`config.mk`:
```
export PLATFORM = ihp-sg13g2
export DESIGN_NAME = load_store_unit
export DESIGN_NICKNAME = d
export VERILOG_FILES = /design/src/rtl/lsu_pkg.sv /design/src/rtl/lsu_align.sv /design/src/rtl/load_store_unit.sv
export SDC_FILE = /design/constraint.sdc
export NUM_CORES = 1
export LEC_CHECK = 0
export BUFFER_PORTS_ARGS = -buffer_cell sg13g2_buf_2
export CAP_MARGIN = 10
export CORE_UTILIZATION = 39
export CTS_CLUSTER_DIAMETER = 150
export DETAILED_ROUTE_END_ITERATION = 6
export GPL_ROUTABILITY_DRIVEN = 0
export GPL_TIMING_DRIVEN = 0
export SYNTH_ARGS = -nofsm -noshare
export SYNTH_HDL_FRONTEND = slang
export SYNTH_SLANG_ARGS = --single-unit
export TNS_END_PERCENT = 5
```
`constraint.sdc`:
```
create_clock -name clk -period 3.6 [get_ports clk]
set_input_delay 0.72 -clock clk [delete_from_list [all_inputs] [get_ports clk]]
set_output_delay 0.72 -clock clk [all_outputs]
set_load 0.02 [all_outputs]
```
`src/rtl/lsu_pkg.sv`:
```
// Shared definitions for the load/store unit: access-size encodings,
// opcode bit positions, FSM state type and the request legality check.
package lsu_pkg;

    localparam logic [1:0] SZ_BYTE = 2'b00;
    localparam logic [1:0] SZ_HALF = 2'b01;
    localparam logic [1:0] SZ_WORD = 2'b10;

    // Op[2] selects zero-extension for sub-word loads.
    localparam int OP_UNSIGNED_BIT = 2;

    typedef enum logic [2:0] {
        IDLE = 3'd0,
        RD   = 3'd1,
        WR   = 3'd2,
        DONE = 3'd3,
        ERR  = 3'd4
    } lsu_state_t;

    // A request is illegal when misaligned for its size, uses the reserved
    // size, or names a word beyond the end of the memory.
    function automatic logic req_error(input logic [31:0] addr,
                                       input logic [1:0]  size,
                                       input logic [31:0] mem_words);
        logic bad;
        case (size)
            SZ_BYTE: bad = 1'b0;
            SZ_HALF: bad = addr[0];
            SZ_WORD: bad = (addr[1:0] != 2'b00);
            default: bad = 1'b1;
        endcase
        return bad | ({2'b00, addr[31:2]} >= mem_words);
    endfunction

endpackage

```
`src/rtl/lsu_align.sv`:
```
// Byte-lane steering for the load/store unit: extracts and extends the
// addressed byte/half for loads, and merges store data into a memory word
// for read-modify-write stores. Purely combinational, little-endian lanes.
module lsu_align
    import lsu_pkg::*;
(
    input  logic [1:0]  addr_lo,
    input  logic [1:0]  size,
    input  logic        is_unsigned,
    input  logic [31:0] mem_word,
    input  logic [31:0] store_data,
    output logic [31:0] load_data,
    output logic [31:0] merge_data
);

    logic [7:0]  lane_byte;
    logic [15:0] lane_half;

    // Pick the addressed byte and half out of the memory word.
    always_comb begin
        lane_byte = 8'h00;
        lane_half = 16'h0000;
        case (addr_lo)
            2'b00:   lane_byte = mem_word[7:0];
            2'b01:   lane_byte = mem_word[15:8];
            2'b10:   lane_byte = mem_word[23:16];
            2'b11:   lane_byte = mem_word[31:24];
            default: lane_byte = 8'h00;
        endcase
        if (addr_lo[1]) begin
            lane_half = mem_word[31:16];
        end else begin
            lane_half = mem_word[15:0];
        end
    end

    // Sign- or zero-extend the selected lane to a full load result.
    always_comb begin
        load_data = 32'h0000_0000;
        case (size)
            SZ_BYTE: begin
                if (is_unsigned) begin
                    load_data = {24'h00_0000, lane_byte};
                end else begin
                    load_data = {{24{lane_byte[7]}}, lane_byte};
                end
            end
            SZ_HALF: begin
                if (is_unsigned) begin
                    load_data = {16'h0000, lane_half};
                end else begin
                    load_data = {{16{lane_half[15]}}, lane_half};
                end
            end
            SZ_WORD: load_data = mem_word;
            default: load_data = 32'h0000_0000;
        endcase
    end

    // Replace the target lane(s) of the old word with the store data.
    always_comb begin
        merge_data = mem_word;
        case (size)
            SZ_BYTE: begin
                case (addr_lo)
                    2'b00:   merge_data[7:0]   = store_data[7:0];
                    2'b01:   merge_data[15:8]  = store_data[7:0];
                    2'b10:   merge_data[23:16] = store_data[7:0];
                    2'b11:   merge_data[31:24] = store_data[7:0];
                    default: merge_data        = mem_word;
                endcase
            end
            SZ_HALF: begin
                if (addr_lo[1]) begin
                    merge_data[31:16] = store_data[15:0];
                end else begin
                    merge_data[15:0]  = store_data[15:0];
                end
            end
            default: merge_data = store_data;
        endcase
    end

endmodule

```
`src/rtl/load_store_unit.sv`:
```
// Memory-stage load/store unit: converts byte-addressed LB/LBU/LH/LHU/LW and
// SB/SH/SW requests into word accesses on a single-port data memory. Sub-word
// stores are done as read-modify-write; illegal requests complete with Err.
module load_store_unit
    import lsu_pkg::*;
#(
    parameter int MEM_WORDS = 256
)
(
    input  logic        clk,
    input  logic        rstbar,
    input  logic        Req,
    output logic        Ready,
    input  logic        IsStore,
    input  logic [2:0]  Op,
    input  logic [31:0] Addr,
    input  logic [31:0] WData,
    output logic [31:0] RData,
    output logic        Done,
    output logic        Err,
    output logic [31:0] MemAddress,
    output logic        MemRbarW,
    output logic [31:0] MemWriteData,
    input  logic [31:0] MemReadData
);

    lsu_state_t  state;
    lsu_state_t  state_next;
    logic        accept;
    logic        req_bad;
    logic [1:0]  req_addr_lo;
    logic [2:0]  req_op;
    logic        req_store;
    logic [31:0] req_wdata;
    logic [31:0] rd_buf;
    logic [31:0] align_word;
    logic [31:0] load_data;
    logic [31:0] merge_data;

    assign accept  = Req && (state == IDLE);
    assign req_bad = req_error(Addr, Op[1:0], 32'(MEM_WORDS));

    // In RD the word comes straight from the memory so the load result and
    // the merged store word are ready on the same edge that fills rd_buf.
    assign align_word = (state == RD) ? MemReadData : rd_buf;

    lsu_align u_align (
        .addr_lo     (req_addr_lo),
        .size        (req_op[1:0]),
        .is_unsigned (req_op[OP_UNSIGNED_BIT]),
        .mem_word    (align_word),
        .store_data  (req_wdata),
        .load_data   (load_data),
        .merge_data  (merge_data)
    );

    // FSM state register; reset abandons any request in flight.
    always_ff @(posedge clk or negedge rstbar) begin
        if (!rstbar) begin
            state <= IDLE;
        end else begin
            state <= state_next;
        end
    end

    // Next-state logic: errors finish at once, SW skips the read phase.
    always_comb begin
        state_next = state;
        case (state)
            IDLE: begin
                if (Req) begin
                    if (req_bad) begin
                        state_next = ERR;
                    end else if (IsStore && (Op[1:0] == SZ_WORD)) begin
                        state_next = WR;
                    end else begin
                        state_next = RD;
                    end
                end else begin
                    state_next = IDLE;
                end
            end
            RD: begin
                if (req_store) begin
                    state_next = WR;
                end else begin
                    state_next = DONE;
                end
            end
            WR:      state_next = DONE;
            DONE:    state_next = IDLE;
            ERR:     state_next = IDLE;
            default: state_next = IDLE;
        endcase
    end

    // Request latches, memory-port registers and registered status outputs.
    always_ff @(posedge clk or negedge rstbar) begin
        if (!rstbar) begin
            Ready        <= 1'b1;
            Done         <= 1'b0;
            Err          <= 1'b0;
            RData        <= 32'h0000_0000;
            MemAddress   <= 32'h0000_0000;
            MemRbarW     <= 1'b0;
            MemWriteData <= 32'h0000_0000;
            rd_buf       <= 32'h0000_0000;
            req_addr_lo  <= 2'b00;
            req_op       <= 3'b000;
            req_store    <= 1'b0;
            req_wdata    <= 32'h0000_0000;
        end else begin
            Ready    <= (state_next == IDLE);
            Done     <= (state_next == DONE) || (state_next == ERR);
            Err      <= (state_next == ERR);
            MemRbarW <= (state_next == WR);
            if (accept) begin
                req_addr_lo <= Addr[1:0];
                req_op      <= Op;
                req_store   <= IsStore;
                req_wdata   <= WData;
                MemAddress  <= {2'b00, Addr[31:2]};
                if (IsStore && !req_bad) begin
                    MemWriteData <= WData;
                end
            end
            if (state == RD) begin
                rd_buf <= MemReadData;
                if (req_store) begin
                    MemWriteData <= merge_data;
                end else begin
                    RData <= load_data;
                end
            end
        end
    end

endmodule

```
== Word-level counts from Yosys, hierarchy flattened ==
Index checks and enable logic that the tools add are counted.
Cells by class
  magnitude comparators: 1
  equality and inequality tests: 12
  muxes and demuxes: 23
  bitwise logic cells: 2
  reduce and logical (&&, ||, !) cells: 12
Operators with widths (number)
  2-to-1 mux 32 bit: 7
  one-hot mux 32 bit (3 select lines): 1
  one-hot mux 32 bit (2 select lines): 1
  2-to-1 mux 16 bit: 3
  2-to-1 mux 8 bit: 4
  one-hot mux 8 bit (4 select lines): 1
  >= comparator 30 x 9 -> 1 bit (second input constant): 1
  == test 3 x 2 -> 1 bit (second input constant): 3
  one-hot mux 3 bit (3 select lines): 1
  == test 2 bit (second input constant): 4
  == test 2 x 1 -> 1 bit (second input constant): 3
  zero test 2 bit: 3
  zero test 3 bit: 2
  2-to-1 mux 3 bit: 2
  == test 3 x 1 -> 1 bit (second input constant): 1
  == test 3 bit (second input constant): 1
  logical AND 1 bit: 3
  one-hot mux 1 bit (3 select lines): 1
  2-to-1 mux 2 bit: 1
  AND reduction 2 bit: 1
  nonzero test 2 bit: 1
  zero test 1 bit: 1
  logical OR 1 bit: 1
  2-to-1 mux 1 bit: 1
  2 further kinds: 2
Storage, ports and cells
  register bits after elaboration: 171
  input bits: 103
  output and inout port bits: 100

== Depth between registers and ports, before layout ==
Gate-level depths: netlist of the first run.
  word-level depth: 9
  gate-level depth with buffers: 9
  gate-level depth less buffers: 5

== Modules after synthesis ==
From an unflattened synthesis of the first run, not the netlist that was laid out.
Second synthesis, totals
  cell total of the unflattened synthesis: 687
  area total of the unflattened synthesis: 15111.2 µm²
Modules (own cells, without submodules)
  load_store_unit: instances 1, cells each 441, area each 12662.7 µm², sequential area each 8328.1 µm²
  lsu_align: instances 1, cells each 246, area each 2448.5 µm², sequential area each 0.0 µm²

== Worst setup path before layout of the first run ==
No wires, ideal clock.
  path kind: input to register
  from: input port Addr[27]
  to: register MemRbarW
  arrival: 1.506 ns
  data required time: 3.479 ns
  setup slack: 1.973 ns
  cell stages on the path: 7
  path buffers: 2
  cell sequence: nor4_1 and4_1 and4_1 buf_2 buf_2 nand3_1 nand2_1
On the way
  longest elaborated chain between the ends: 6
RTL lines
  start, declared: RTL line load_store_unit.sv:16  | input logic [31:0] Addr,
  >= comparator 30 x 9 -> 1 bit: RTL line lsu_pkg.sv:32  | return bad | ({2'b00, addr[31:2]} >= mem_words);
  OR 1 bit: RTL line lsu_pkg.sv:32
  2-to-1 mux 3 bit: RTL line load_store_unit.sv:72  | if (req_bad) begin
  2-to-1 mux 3 bit: RTL line load_store_unit.sv:71  | if (Req) begin
  one-hot mux 3 bit (3 select lines): RTL line load_store_unit.sv:69  | case (state)
  == test 3 x 2 -> 1 bit: RTL line load_store_unit.sv:116  | MemRbarW <= (state_next == WR);
  end signal, assigned: RTL line load_store_unit.sv:116
  end, declared: RTL line load_store_unit.sv:22  | output logic MemRbarW,
Every way passes these cells.
A chain may end at the register's enable or synchronous reset.

== Worst setup path in the final report of the first run ==
  from: input port Addr[27]
  to: register MemWriteData[25]
On the way
  longest elaborated chain between the ends: 8
RTL lines
  >= comparator 30 x 9 -> 1 bit *: RTL line lsu_pkg.sv:32
  OR 1 bit *: RTL line lsu_pkg.sv:32
  zero test 1 bit *: RTL line load_store_unit.sv:123  | if (IsStore && !req_bad) begin
  logical AND 1 bit *: RTL line load_store_unit.sv:123
  2-to-1 mux 32 bit *: RTL line load_store_unit.sv:123
  2-to-1 mux 32 bit *: RTL line load_store_unit.sv:117  | if (accept) begin
  2-to-1 mux 32 bit: RTL line load_store_unit.sv:129  | if (req_store) begin
  2-to-1 mux 32 bit *: RTL line load_store_unit.sv:127  | if (state == RD) begin
  end signal, assigned: RTL line load_store_unit.sv:124  | MemWriteData <= WData;
  end signal, assigned: RTL line load_store_unit.sv:130  | MemWriteData <= merge_data;
  end, declared: RTL line load_store_unit.sv:23  | output logic [31:0] MemWriteData,
Mark *: on every way between the ends. The rest lies on a longest branch, timed or not.

==> impl_metrics.ini, run 1 <==
[timing]
min_period_over_period_pct = 50.0
setup_viol = 0
worst_slew_pin_slew_ns = 0.400
clock_skew_ns = 0.0135
finalHoldViolations = 0
final_max_slew_viol_count = 0
slew_headroom_pct = 84.0
fmax_ghz = 0.556
grt_setup_unrepaired = no
drv_fanout = 1
final.setup.worst_slack_ns = 1.80
fin_crit_ns = 1.80
setup_tns_ns = 0

[routing]
drt_wl_total_microns = 35800
drcViolationCount = 0
viasPerCell = 6.24
postRouteAntennaNets = 0
via_count = 6324
wl_metal2_microns = 17000
first_pass_iters = 4
dr_wl_metal4_microns = 1060
routedWlPerCell_microns = 35.3
dr_wl_metal3_microns = 17600
drt-initial-drc-count = 373

[cells_and_area]
final_cells = 1013
multi_input_area_sq_um = 5450
final_common_cell = buf_2
layout_common_cells = 215 x buf_2, 138 x dfrbpq_1, 113 x nand2_1
syn_to_final_growth_pct = 30.2
regArea_sq_um = 6760
antennaDiodeCount = 0
fin_util_pct = 52.0
fillers = 1808
drive_gt1_share_pct = 28.1
fin_nets = 1108

[die]
start_util_pct = 39.9
ios = 203
nWellTaps = 0
dieArea_sq_um = 46700
core_sq_um = 32100
dieHeight_microns = 216
die_width_microns = 216
rows = 47

[cts]
post-cts-setup-buffers = 0
h-tree-depth = 5
cts_sinks = 138
clock_latency_ns = 0.37
cts_buffer_depth = 3
cts_tree = built
post_cts_resized = 0
ctsHoldBuffers = 0
cts-buffers-inserted = 49
clkTransAtPathRegs_ns = 0.03
clockRootBuffer = buf_8

[power_and_ir_drop]
power_density_nw_per_um2 = 281
finalPower_w = 0.00469
p_leak_nw = 1080
ir_drop_mv = 4.99

[synthesis]
netlist_top_cells_area = dfrbpq_1 53%, mux2_1 15%, nand2_1 6.4%
syn_avg_cell_area_sq_um = 18.7
synth_top_cell_by_area = dfrbpq_1
synthFlopType = dfrbpq_1
synth-seq-cells = 138
yosysSeqAreaShare_pct = 52.8
yosysUniqueCellTypes = 36
mappedNetlistArea_sq_um = 12800
synth_warnings = 1
yosysTopAreaCellShare_pct = 52.8
netlist_instances = 686

[outcome]
violations = max-fanout violations
outcome = finished, violations left

[global_route]
grt.total_usage_pct = 9.94
grt_max_degree = 17
antenna_found_initial = 0
grt_pass1_wl_microns = 51600
grt_pass1_vias = 6757
overflow = 0

[worst_setup_path]
r2r-end = RData[3]$_DFFE_PN0P_
required_ns = 3.83
crit_path_end = MemWriteData[25]$_DFF_PN0_
path_class = in2reg
crit_start = Addr[27]
critPathMaxFanout = 8
crit_arrival_ns = 2.03
crit_path_end_kind = flip-flop
r2r_cells = 11
r2r-start = req_addr_lo[0]$_DFFE_PN0P_
reg2reg_slack_ns = 1.88
start_kind = input port

[flow_run]
maxCapViolCount = 0

[place]
dp_hpwl_microns = 29000
port_buffers = 200
pre_cts_ws_ns = 1.42
placed_cells = 954

[worst_hold_path]
hold_class = reg2reg
worst max-delay path: stages:
cell and delay, ns:
buf_2 0.06, nor4_1 0.24, and4_1 0.26, nand4_1 0.10, buf_1 0.17, buf_2 0.13
buf_1 0.15, nand3_1 0.07, nand3_1 0.10
per-layer routing:
metal | part of all wire [%] | global-route usage, % | vias up
Metal2 | 48 | 22.5 | 2987
Metal4 | 3.0 | 0.112 | 3
Metal1 | - | - | 3194
Metal3 | 49 | 17.6 | 140
Metal5 | 0.13 | 0 | -
logic make-up (layout without fill, tap and decap cells):
kind of cell / Yosys count / after routing / share of synthesized area, %
compound gates: 91 / 91 / 7.29
xor+xnor: 1 / 1 / 0.113
buf+inv: 64 / 390 / 4.59
flops: 138 / 138 / 52.8
mux: 107 / 107 / 15.3
other cells: 1 / 2 / 0.0567
simple gates: 284 / 284 / 19.8
layout make-up:
class                           instances  share of cell area, %
Clock buffer                           49                   9.02
Buffer                                 57                   3.29
Sequential cell                       138                   40.6
Clock inverter                         10                  0.327
Timing Repair Buffer                  267                   13.8
Multi-Input combinational cell        483                   32.7
Tie cell                                2                 0.0871
Inverter                                7                  0.239
worst min path at each step:
stage / from / to / slack (ns) / cells past startpoint
after global routing: RData[5]$_DFFE_PN0P_ / RData[5]$_DFFE_PN0P_ / 0.30 / 2
after detailed placement: RData[15]$_DFFE_PN0P_ / RData[15]$_DFFE_PN0P_ / 0.28 / 2
final: RData[5]$_DFFE_PN0P_ / RData[5]$_DFFE_PN0P_ / 0.28 / 2
after global placement: RData[12]$_DFFE_PN0P_ / RData[12]$_DFFE_PN0P_ / 0.27 / 2
after floorplan: req_wdata[31]$_DFFE_PN0P_ / req_wdata[31]$_DFFE_PN0P_ / 0.30 / 1
after CTS: RData[6]$_DFFE_PN0P_ / RData[6]$_DFFE_PN0P_ / 0.29 / 2
state kept, by name (all words and copies together) (netlist names), 2 cells and up:
| name | count |
|---|---|
| MemWriteData | 32 |
| RData | 32 |
| req_wdata | 32 |
| MemAddress | 30 |
| req_op | 3 |
| req_addr_lo | 2 |
| state | 2 |
report_power, final:
part	internal [W]	total (W)	switching, W
Combinational	0.000265	0.000563	0.000297
Clock	0.00132	0.00189	0.000564
Sequential	0.00217	0.00223	0.0000642
stage by stage:
stage / area (sq um) / hold slack (ns)
after floorplan: 12800 / 0.298
after global placement: 14600 / 0.273
after detailed placement: 15100 / 0.279
after CTS: 16700 / 0.285
after global routing: 16700 / 0.297
final: 16700 / 0.282
cells in the mapped netlist (2+ instances only):
| master | instances |
|---|---|
| nand2_1 | 113 |
| buf_1 | 31 |
| buf_8 | 3 |
| nor3_1 | 20 |
| a21oi_1 | 19 |
| and2_1 | 4 |
| nand2b_1 | 3 |
| nor4_2 | 3 |
| nor2b_1 | 4 |
| a221oi_1 | 8 |
| a21o_1 | 10 |
| buf_2 | 15 |
| mux2_1 | 106 |
| nor4_1 | 5 |
| nor2_1 | 7 |
| o21ai_1 | 38 |
| nand3b_1 | 16 |
| or3_1 | 8 |
| dfrbpq_1 | 138 |
| nor2_2 | 3 |
| a22oi_1 | 16 |
| nand3_1 | 87 |
| buf_4 | 8 |
| inv_1 | 6 |
| and4_1 | 2 |
| or2_1 | 3 |
No activity file was read; power rests on OpenSTA's default activity.
==> inputs of run 2 (changes only) <==
==> constraint.sdc (replaced) <==
create_clock -name clk -period 1.8 [get_ports clk]
set_input_delay 0.36 -clock clk [delete_from_list [all_inputs] [get_ports clk]]
set_output_delay 0.36 -clock clk [all_outputs]
set_load 0.02 [all_outputs]
==> impl_metrics.ini, run 2 (synthesized netlist as in run 1, its figures left out) <==
[worst_setup_path]
path_depth = 9
path_class = reg2reg
crit_arrival_ns = 1.89
slowest_delay_ns = 0.28
crit_chain = buf_8 > buf_4 > buf_1 > buf_4 > buf_1 > nor3_1 > nor2_1 > a22oi_1 > nand3_1
cp_top_family = buffers and inverters
r2r_cells = 9
crit_start = req_addr_lo[1]$_DFFE_PN0P_
crit_path_end_kind = flip-flop
r2r-start = req_addr_lo[1]$_DFFE_PN0P_
critPathMaxFanout = 8
start_kind = flip-flop
required_ns = 2.05
crit_buf_inv = 5
slowest_stage = nor2_1

[cts]
cts_sinks = 138
cts_tree = built
cts-buffers-inserted = 49
clockRootBuffer = buf_8
clock_latency_ns = 0.37
cts_buffer_depth = 3
post-cts-setup-buffers = 0
h-tree-depth = 5
clkTransAtPathRegs_ns = 0.02

[place]
port_buffers = 200
pre_cts_ws_ns = -0.0214
dp_hpwl_microns = 29000
placed_cell_area_sq_um = 15100

[worst_hold_path]
min_delay_path_depth = 3
hp-start = Op[1]
hold_class = in2reg

[routing]
dr_wl_metal4_microns = 953
drt-initial-drc-count = 361
dr_wl_metal3_microns = 17700
viasPerCell = 6.26
drt_wl_total_microns = 35800
first_pass_iters = 4
via_count = 6342
wl_metal2_microns = 17200
postRouteAntennaNets = 0
drcViolationCount = 0
routedWlPerCell_microns = 35.3

[cells_and_area]
layout_common_cells = 216 x buf_2, 138 x dfrbpq_1, 113 x nand2_1
multi_input_area_sq_um = 5450
antennaDiodeCount = 0
fillers = 1808
final_common_cell = buf_2
syn_to_final_growth_pct = 30.2
fin_nets = 1108
regArea_sq_um = 6760
top_regs = MemWriteData (32), RData (32), req_wdata (32)
drive_gt1_share_pct = 28.2
fin_area_sq_um = 16700

[timing]
fmax_ghz = 0.608
worst_slew_pin_slew_ns = 0.395
slew_headroom_pct = 84.2
final_max_slew_viol_count = 0
setup_viol = 0
clock_skew_ns = 0.0137
min_period_over_period_pct = 91.3
fin_crit_ns = 1.64
grt_setup_unrepaired = no
drv_fanout = 1
final.setup.worst_slack_ns = 0.156
finalHoldViolations = 0

[die]
rows = 47
die_width_microns = 216
ios = 203
dieArea_sq_um = 46700
nWellTaps = 0
start_util_pct = 39.9
core_sq_um = 32100
dieHeight_microns = 216

[flow_run]
maxCapViolCount = 0

[global_route]
overflow = 0
grt_max_degree = 17
grt_pass1_wl_microns = 51600
grt.total_usage_pct = 9.94
grt_pass1_vias = 6757
antenna_found_initial = 0

[power_and_ir_drop]
clockPowerShare_pct = 40.3
p_leak_nw = 1080
ir_drop_mv = 9.99
power_density_nw_per_um2 = 563
pwr-share-comb_pct = 12.0
finalPower_w = 0.00938
intPower_w = 0.00752
pwr-share-seq_pct = 47.6
switchingPower_w = 0.00186
sw_frac_of_total_pct = 19.8

[outcome]
outcome = finished, violations left
violations = max-fanout violations
run 2: cell count changes in the layout (fill, tap and decap cells not counted):
cell	previous run	this run
buf_1	98	97
buf_2	215	216
run 2: routing by layer:
metal   part of all wire, %  up-vias  global-route usage (%)
Metal5                    0        -                       0
Metal4                  2.7        0                   0.112
Metal3                   49      138                    17.6
Metal2                   48     3007                    22.5
Metal1                    -     3197                       -
run 2: what timing repair did:
item / CTS / global route
setup endpoints to repair: 0 / 1
gates resized for setup: 0 / 1
hold buffers: 0 / 0
run 2: layout make-up:
cell class / count / share of cell area, %
plain buffers: 57 / 3.29
flip-flops and latches: 138 / 40.6
inverters: 7 / 0.239
clock buffers: 49 / 9.02
clock inverters: 10 / 0.327
tie cells: 2 / 0.0871
repair buffers: 267 / 13.8
multi-input cells: 483 / 32.7
run 2: through the flow:
stage / instances / hold slack (ns) / TNS [ns] / utilization, %
floorplan: 687 / 0.298 / 0 / -
global placement: 887 / 0.273 / -70.92 / 45.6
detailed placement: 954 / 0.279 / -0.0214 / 47.1
CTS: 1013 / 0.155 / 0 / 52.0
global route: 1013 / 0.151 / 0 / 52.0
finish: 1013 / 0.175 / 0 / 52.0
run 2: power groups by stage:
| stage | clock network, W | registers (W) | logic [W] |
|---|---|---|---|
| after floorplan | 0 | 0.00452 | 0.000600 |
| after global placement | 0 | 0.00451 | 0.00106 |
| after detailed placement | 0 | 0.00449 | 0.00112 |
| after CTS | 0.00380 | 0.00447 | 0.00112 |
| after global routing | 0.00395 | 0.00449 | 0.00121 |
| final | 0.00378 | 0.00447 | 0.00113 |
run 2: path summary, 6_finish.rpt:
check	end	slack (ns)
min in group asynchronous	state[0]$_DFF_PN0_	0.36
max in group asynchronous	req_wdata[4]$_DFFE_PN0P_	0.74
min reg2reg	RData[5]$_DFFE_PN0P_	0.28
min	req_op[1]$_DFFE_PN0P_	0.17
max reg2reg	MemWriteData[15]$_DFF_PN0_	0.16
max	MemWriteData[15]$_DFF_PN0_	0.16
run 2: worst reg2reg max path: stages, from the launching register on:
cell,delay (ns)
dfrbpq_1,0.18
buf_8,0.08
buf_4,0.09
buf_1,0.19
buf_4,0.16
buf_1,0.20
nor3_1,0.09
nor2_1,0.28
a22oi_1,0.18
nand3_1,0.07
==> inputs of run 3 (changes only) <==
--- a/config.mk
+++ b/config.mk
@@ -7,7 +7,9 @@
 export LEC_CHECK = 0
 export BUFFER_PORTS_ARGS = -buffer_cell sg13g2_buf_2
 export CAP_MARGIN = 10
+export CORE_MARGIN = 25
 export CORE_UTILIZATION = 39
+export CTS_BUF_LIST = sg13g2_buf_2 sg13g2_buf_4 sg13g2_buf_8
 export CTS_CLUSTER_DIAMETER = 150
 export DETAILED_ROUTE_END_ITERATION = 6
 export GPL_ROUTABILITY_DRIVEN = 0
==> impl_metrics.ini, run 3 (synthesized netlist as in run 1, its figures left out) <==
[worst_setup_path]
crit_path_end_kind = flip-flop
crit_arrival_ns = 1.86
start_kind = flip-flop
critPathMaxFanout = 8
required_ns = 1.98
reg2reg_slack_ns = 0.12
path_class = reg2reg

[cts]
cts-buffers-inserted = 49
clkTransAtPathRegs_ns = 0.02
h-tree-depth = 5
ctsHoldBuffers = 0
clockRootBuffer = buf_8
clock_latency_ns = 0.31
cts_tree = built
post_cts_resized = 0
post-cts-setup-buffers = 0
cts_sinks = 138
cts_buffer_depth = 3

[place]
pre_cts_ws_ns = -0.0148
port_buffers = 200
dp_hpwl_microns = 30900
placed_cell_area_sq_um = 15100
placed_cells = 954

[global_route]
overflow = 0
grt_max_degree = 17
grt.total_usage_pct = 9.26
grt_pass1_vias = 6818
antenna_found_initial = 0
grt_pass1_wl_microns = 54500

[timing]
worst_slew_pin_slew_ns = 0.401
final.setup.worst_slack_ns = 0.124
slew_headroom_pct = 84.0
fmax_ghz = 0.597
finalHoldViolations = 0
grt_setup_unrepaired = no
fin_crit_ns = 1.68
final_max_slew_viol_count = 0
setup_tns_ns = 0
clock_skew_ns = 0.00589
drv_fanout = 1
setup_viol = 0
min_period_over_period_pct = 93.1

[power_and_ir_drop]
clockPowerShare_pct = 35.1
pwr-share-comb_pct = 13.1
pwr-share-seq_pct = 51.8
power_density_nw_per_um2 = 529
intPower_w = 0.00687
sw_frac_of_total_pct = 20.3
ir_drop_mv = 12.2
p_leak_nw = 1090
switchingPower_w = 0.00175

[die]
core_sq_um = 32100
start_util_pct = 39.9
die_width_microns = 231
rows = 47
ios = 203
nWellTaps = 0
dieArea_sq_um = 53400
dieHeight_microns = 231

[cells_and_area]
syn_to_final_growth_pct = 27.5
fin_nets = 1108
drive_gt1_share_pct = 28.1
regArea_sq_um = 6760
fillers = 1842
multi_input_area_sq_um = 5450
final_cells = 1013
top_regs = MemWriteData (32), RData (32), req_wdata (32)
fin_area_sq_um = 16300
final_common_cell = buf_2
antennaDiodeCount = 0
layout_common_cells = 215 x buf_2, 138 x dfrbpq_1, 113 x nand2_1

[outcome]
violations = max-fanout violations
outcome = finished, violations left

[worst_hold_path]
hold_class = in2reg

[routing]
top_layer_used = Metal4
routedWlPerCell_microns = 37.3
viasPerCell = 6.27
dr_wl_metal3_microns = 18300
drt_wl_total_microns = 37800
wl_metal2_microns = 18200
first_pass_iters = 4
via_count = 6350
drt-initial-drc-count = 348
dr_wl_metal4_microns = 1240
drcViolationCount = 0
postRouteAntennaNets = 0

[flow_run]
maxCapViolCount = 0
[run 3: changes by cell type in the layout (fill, tap and decap cells not counted)]
cell	previous run	this run
buf_16	16	0
buf_8	36	52
buf_1	97	98
buf_2	216	215
[run 3: per-layer routing]
layer   global-route usage [%]  vias to the layer above
Metal1                       -                     3210
Metal3                    16.1                      164
Metal4                   0.257                        0
Metal2                    21.2                     2976
Metal5                       0                        -
[run 3: path summary, 6_finish.rpt]
| kind | startpoint | to | cells after the start |
|---|---|---|---|
| worst max-delay path | req_addr_lo[1]$_DFFE_PN0P_ | MemWriteData[15]$_DFF_PN0_ | 9 |
| worst min-delay path | Op[1] | req_op[1]$_DFFE_PN0P_ | 3 |
| worst max register to register | req_addr_lo[1]$_DFFE_PN0P_ | MemWriteData[15]$_DFF_PN0_ | 9 |
| worst min register to register | RData[4]$_DFFE_PN0P_ | RData[4]$_DFFE_PN0P_ | 2 |
| max in group asynchronous | rstbar | req_addr_lo[1]$_DFFE_PN0P_ | 5 |
| min in group asynchronous | rstbar | RData[3]$_DFFE_PN0P_ | 3 |
[run 3: power by group through the flow]
stage	Combinational [W]	Sequential (W)	Clock [W]
6_report	0.00113	0.00447	0.00303
3_3_place_gp	0.00106	0.00451	0
4_1_cts	0.00113	0.00447	0.00306
2_1_floorplan	0.000600	0.00452	0
5_1_grt	0.00122	0.00449	0.00320
3_5_place_dp	0.00113	0.00449	0
[run 3: final cells by class]
type	count	share of cell area, %
Sequential cell	138	41.4
Multi-Input combinational cell	483	33.4
Timing Repair Buffer	267	14.1
Clock buffer	49	7.08
Buffer	57	3.36
Clock inverter	10	0.334
Inverter	7	0.245
Tie cell	2	0.0889
[run 3: through the flow]
| step | util, % | hold slack (ns) | power, W |
|---|---|---|---|
| floorplan | - | 0.298 | 0.00512 |
| global placement | 45.6 | 0.272 | 0.00557 |
| detailed placement | 47.1 | 0.277 | 0.00562 |
| CTS | 50.9 | 0.225 | 0.00865 |
| global route | 50.9 | 0.211 | 0.00891 |
| finish | 50.9 | 0.240 | 0.00863 |
[run 3: critical path, cell delays in order (launching register included)]
cell      delay [ns]
dfrbpq_1        0.18
buf_8           0.08
buf_4           0.09
buf_1           0.20
buf_4           0.17
buf_1           0.20
nor3_1          0.09
nor2_1          0.28
a22oi_1         0.20
nand3_1         0.07
